===== src/rtl/micro_sequencer.sv =====
// Writable-control-store microprogram sequencer: one microinstruction per clock,
// with dispatch tables, conditional branch and a small call/return stack.
module micro_sequencer #(
  parameter int UADDR_W     = 6,
  parameter int CTRL_W      = 16,
  parameter int OP_W        = 6,
  parameter int COND_W      = 4,
  parameter int STACK_DEPTH = 2,
  localparam int CSEL_W     = $clog2(COND_W),
  localparam int MW         = CTRL_W + 3 + CSEL_W + UADDR_W
) (
  input  logic                clk,
  input  logic                rst_n,
  input  logic                stall,
  input  logic [OP_W-1:0]     op_code,
  input  logic [COND_W-1:0]   cond,
  input  logic                cs_we,
  input  logic [UADDR_W-1:0]  cs_waddr,
  input  logic [MW-1:0]       cs_wdata,
  input  logic                dt_we,
  input  logic                dt_sel,
  input  logic [OP_W-1:0]     dt_waddr,
  input  logic [UADDR_W-1:0]  dt_wdata,
  output logic [CTRL_W-1:0]   ctrl,
  output logic [UADDR_W-1:0]  uaddr,
  output logic                stack_err
);

  localparam int SP_W  = $clog2(STACK_DEPTH + 1);
  // Stack storage is rounded up so the sp register indexes it without truncation.
  localparam int STK_N = 2 ** SP_W;
  localparam logic [SP_W-1:0] SP_FULL = SP_W'(STACK_DEPTH);

  typedef enum logic [2:0] {
    SEQ_NEXT   = 3'd0,
    SEQ_FETCH  = 3'd1,
    SEQ_DISP1  = 3'd2,
    SEQ_DISP2  = 3'd3,
    SEQ_JUMP   = 3'd4,
    SEQ_BRANCH = 3'd5,
    SEQ_CALL   = 3'd6,
    SEQ_RET    = 3'd7
  } seq_e;

  logic [MW-1:0]      r_cs    [2**UADDR_W];
  logic [UADDR_W-1:0] r_dt1   [2**OP_W];
  logic [UADDR_W-1:0] r_dt2   [2**OP_W];
  logic [UADDR_W-1:0] r_stack [STK_N];

  logic [UADDR_W-1:0] r_upc;
  logic [SP_W-1:0]    r_sp;
  logic               r_err;

  logic [MW-1:0]      w_mw;
  seq_e               w_seq;
  logic [CSEL_W-1:0]  w_csel;
  logic [UADDR_W-1:0] w_naddr;
  logic [UADDR_W-1:0] w_inc;
  logic [UADDR_W-1:0] w_upc_next;
  logic [SP_W-1:0]    w_sp_next;
  logic               w_err_next;
  logic               w_push;

  // Asynchronous read keeps ctrl in the same cycle as uPC.
  assign w_mw    = r_cs[r_upc];
  assign w_seq   = seq_e'(w_mw[UADDR_W+CSEL_W +: 3]);
  assign w_csel  = w_mw[UADDR_W +: CSEL_W];
  assign w_naddr = w_mw[UADDR_W-1:0];
  assign w_inc   = r_upc + UADDR_W'(1);

  always_comb begin
    w_upc_next = r_upc;
    w_sp_next  = r_sp;
    w_err_next = r_err;
    w_push     = 1'b0;
    if (!stall) begin
      case (w_seq)
        SEQ_NEXT:   w_upc_next = w_inc;
        SEQ_FETCH:  w_upc_next = '0;
        SEQ_DISP1:  w_upc_next = r_dt1[op_code];
        SEQ_DISP2:  w_upc_next = r_dt2[op_code];
        SEQ_JUMP:   w_upc_next = w_naddr;
        SEQ_BRANCH: w_upc_next = cond[w_csel] ? w_naddr : w_inc;
        SEQ_CALL: begin
          if (r_sp == SP_FULL) begin
            w_upc_next = '0;
            w_err_next = 1'b1;
          end else begin
            w_push     = 1'b1;
            w_sp_next  = r_sp + SP_W'(1);
            w_upc_next = w_naddr;
          end
        end
        SEQ_RET: begin
          if (r_sp == '0) begin
            w_upc_next = '0;
            w_err_next = 1'b1;
          end else begin
            w_sp_next  = r_sp - SP_W'(1);
            w_upc_next = r_stack[r_sp - SP_W'(1)];
          end
        end
      endcase
    end
  end

  always_ff @(posedge clk or negedge rst_n) begin
    if (!rst_n) begin
      r_upc <= '0;
      r_sp  <= '0;
      r_err <= 1'b0;
    end else begin
      r_upc <= w_upc_next;
      r_sp  <= w_sp_next;
      r_err <= w_err_next;
    end
  end

  // Stack contents need no reset: clearing sp is enough to discard them.
  always_ff @(posedge clk) begin
    if (w_push) r_stack[r_sp] <= w_inc;
  end

  always_ff @(posedge clk) begin
    if (cs_we) r_cs[cs_waddr] <= cs_wdata;
    if (dt_we && !dt_sel) r_dt1[dt_waddr] <= dt_wdata;
    if (dt_we && dt_sel)  r_dt2[dt_waddr] <= dt_wdata;
  end

  assign ctrl      = (rst_n && !stall) ? w_mw[MW-1 -: CTRL_W] : '0;
  assign uaddr     = r_upc;
  assign stack_err = r_err;

endmodule


===== config.mk =====
export PLATFORM = asap7
export DESIGN_NAME = micro_sequencer
export DESIGN_NICKNAME = d
export VERILOG_FILES = /design/src/rtl/micro_sequencer.sv
export SDC_FILE = /design/constraint.sdc
export NUM_CORES = 2
export LEC_CHECK = 0
export BUFFER_PORTS_ARGS = -buffer_cell BUFx2_ASAP7_75t_R
export CAP_MARGIN = 15
export CORE_AREA = 1.5 1.5 57.6 57.8
export CORNER = TC
export CTS_CLUSTER_DIAMETER = 8
export DETAILED_ROUTE_END_ITERATION = 7
export DIE_AREA = 0 0 59.1 59.3
export GPL_TIMING_DRIVEN = 0
export PLACE_DENSITY = 0.76
export SKIP_CTS_REPAIR_TIMING = 1
export SYNTH_ARGS = -nofsm -noshare
export SYNTH_HDL_FRONTEND = slang
export SYNTH_SLANG_ARGS = --single-unit

===== constraint.sdc =====
# times in ps, capacitances in fF
create_clock -name clk -period 494 [get_ports clk]
set_input_delay 123.5 -clock clk [delete_from_list [all_inputs] [get_ports clk]]
set_output_delay 123.5 -clock clk [all_outputs]
set_load 1 [all_outputs]

==> metrics.txt <==
CP cell instances BUFx6f, BUFx12f, BUFx16f, BUFx6f, BUFx12f, BUFx12f, AND2x2, AO21x1, OA211x2, OR3x1, OA211x2, OR3x1, AOI21x1, BUFx3; Seq/Total Area, Yosys 42.7%; Synth area leaders DFFHQNx1 (43%), AO21x1 (15%), NOR2x1 (12%); Via-to-Cell Ratio 9.35; Setup-failing EPs final 40; First DRT Iteration DRCs roughly 4000; share of the synthesized area in the top cell type 42.5%; synthesis-to-layout area growth 8.64%; nets@finish 14246; FFs w/ async S/R, synth 0.358%; Arrival @ worst endpoint 625 ps; fmax ~1300 MHz; number of core rows 208; FF+latch count, synth 2517; Core ar. 0.00315 mm²; ys flop type DFFHQNx1; netlist area before placement 0.00172 mm²; H-tree depth 4; Worst path most repeated cell BUFx12f; required time of the critical path between 300 and 400 ps; critical-path maximum fanout 10; clock network power share 24.3%; Die Ht 59.3 µm; diode count 0; power share of the sequential group around a third; DR WL/cell 4.27 µm; Root Buffer BUFx16f; final instance area 0.00187 mm²; final hold violations 0; IO Pins 84; TritonRoute pass-1 iters 6; Worst setup EP type output port; RePlAce Congestion approximately 0.72; Detailed Place HPWL around 46000 µm; Synth top cells by count AO21x1 (2991), DFFHQNx1 (2508), NOR2x1 (2369), BUFx2 (1327), NAND2x1 (880); multi-input logic area 856 µm²; Avg Cell Area, Syn ~0.12 µm²; status finished with violations; Remaining Overflow, GRT 0; logic gate share of total power 41.2%; overall routing resource usage between 20% and 30%; largest buffer count on any clock path 4; ratio of cells with drive above 1 in the final layout 27.2%; reg2reg end uaddr[4]$_DFFE_PN0N_; first-pass GRT wire length 82500 µm; Slew headroom 51.4%; wl on M2 17700 µm; Netlist cell types 44; largest net degree at the start of global routing 27; Max Cap Viol 0; Antenna Nets Post-Route 0; Post-Synthesis Cells 13844; I/O Buffers 42; # fillers roughly 16000; vias post-DR 139603; Tmin final between 700 and 800 ps; Power Density 13500 mW/mm²; Startpoint Class flop; R2R Setup Slk -28 ps; M3 WL 29700 µm; DR DRC count 0; WS Path Type reg2out; peak supply drop 5.98 mV; Pint 16.4 mW; Psw just under 9 mW; routed wire length 63700 µm; Initial Util 54.6%; Switching Share between 30% and 40%; R2R Path Start uaddr[1]$_DFFE_PN0N_; Die Wd 59.1 µm; vias in the first global route 111945; setup_tns -4411 ps; violated checks setup timing; overall power 25.1 mW; yosys warns 2; full die area ~0.0035 mm²; Sink Count 2517; hold crit path type in2async; Slowest-stage cell, CP DFFASRHQNx1; worst-margin pin slew approximately 160 ps; RSZ-0062 raised after global routing yes; Slew Viols, Final 0; M4 wire length 11800 µm; Leak 1620 nW; R2R depth 13; setup ws final -255 ps; FF+latch area 735 µm²; clock latency on the worst-skew pair 133 ps; Worst path max stage delay 61 ps; most frequent cell after synthesis AO21x1; Num CTS Buffers approximately 160; placed cell area between 0.0015 and 0.002 mm²; Synth area leader DFFHQNx1; Place WS -190 ps; Fin Clk Skew 13.8 ps; Final Cycle Share 152%; Clk pin slew, worst setup/hold paths around 17 ps; CTS tree built
==> power groups by stage <==
| stage | sequential, mW | clock, mW | combinational, mW |
|---|---|---|---|
| 2_1_floorplan | 8.75 | 0 | 7.11 |
| 3_5_place_dp | 8.83 | 0 | 9.16 |
| 3_3_place_gp | 8.83 | 0 | 9.13 |
| 4_1_cts | 8.66 | 6.03 | 9.20 |
| 6_report | 8.66 | 6.12 | 10.4 |
| 5_1_grt | 8.71 | 6.21 | 10.4 |
==> critical path: cells and delay by family, from the launching register on <==
kind | cells | cell delay, ps
AO/OA/AOI/OAI | 4 | 124
flip-flops | 1 | 61
buffers and inverters | 7 | 173
AND/OR/NAND/NOR | 3 | 104
==> how the worst max path moves through the flow <==
stage	from	end	slack, ps	cells after the start
after floorplan	uaddr[0]$_DFFE_PN0N_	ctrl[5]	-3	12
after global placement	uaddr[1]$_DFFE_PN0N_	ctrl[2]	-190	12
after detailed placement	uaddr[1]$_DFFE_PN0N_	ctrl[2]	-190	12
after CTS	uaddr[1]$_DFFE_PN0N_	ctrl[2]	-344	12
after global routing	uaddr[0]$_DFFE_PN0N_	ctrl[0]	-255	14
final	uaddr[0]$_DFFE_PN0N_	ctrl[15]	-255	14
==> kinds of logic (layout without fill, tap and decap cells) <==
kind of cell	count (synthesis)	in the layout	share of synthesized area, %
simple gates	4843	4843	24.8
compound gates	4425	4425	24.9
flops	2517	2517	42.7
buf+inv	2052	2510	7.54
xor+xnor	6	6	0.0560
other cells	1	9	0.00254
==> stage by stage <==
| step | hold WS (ps) | instances | util (%) |
|---|---|---|---|
| 3_5_place_dp | 54.7 | 14520 | 55.5 |
| 5_1_grt | 11.3 | 14936 | 59.3 |
| 4_1_cts | -13.6 | 14806 | 58.4 |
| 3_3_place_gp | 54.3 | 14520 | 55.5 |
| 2_1_floorplan | 53.1 | 13852 | - |
| 6_report | 10.8 | 14936 | 59.3 |
==> cell type report <==
class | count | share of cell area (%)
multi-input combinational | 9274 | 45.8
buffer | 1343 | 6.33
timing repair buffer | 176 | 0.899
tie | 9 | 0.0211
tap | 626 | 0.977
inverter | 705 | 1.66
clock inverter | 72 | 0.824
sequential | 2517 | 39.3
clock buffer | 214 | 4.12
==> cells in the final DEF, fill, tap and decap left out, drive strengths merged, types with 22 or more instances in the layout <==
cell,count
BUF,1733
DFFHQN,2508
CKINVDC,32
NOR2,2370
OA211,820
INV,745
AO21,2991
OR2,168
OAI21,58
OR3,476
AND3,206
AOI21,37
AOI22,22
AND4,67
NAND2,880
OA21,402
AND2,645
==> state kept, by name, summed over array words and instances, names as in the netlist <==
name	count
r_cs	1728
r_dt1	384
r_dt2	384
r_sp	2
r_stack	12
stack_err	1
uaddr	6
==> per-layer routing <==
metal / share of wire [%] / GRT usage, % / up-vias
M6: 0.52 / 0.309 / 45
M3: 47 / 40.7 / 15274
M4: 19 / 9.77 / 2408
M1: - / - / 46584
M5: 6.4 / 8.37 / 235
M7: 0.20 / 0.309 / -
M2: 28 / 41.1 / 75057
(Power assumes the default switching activity.)
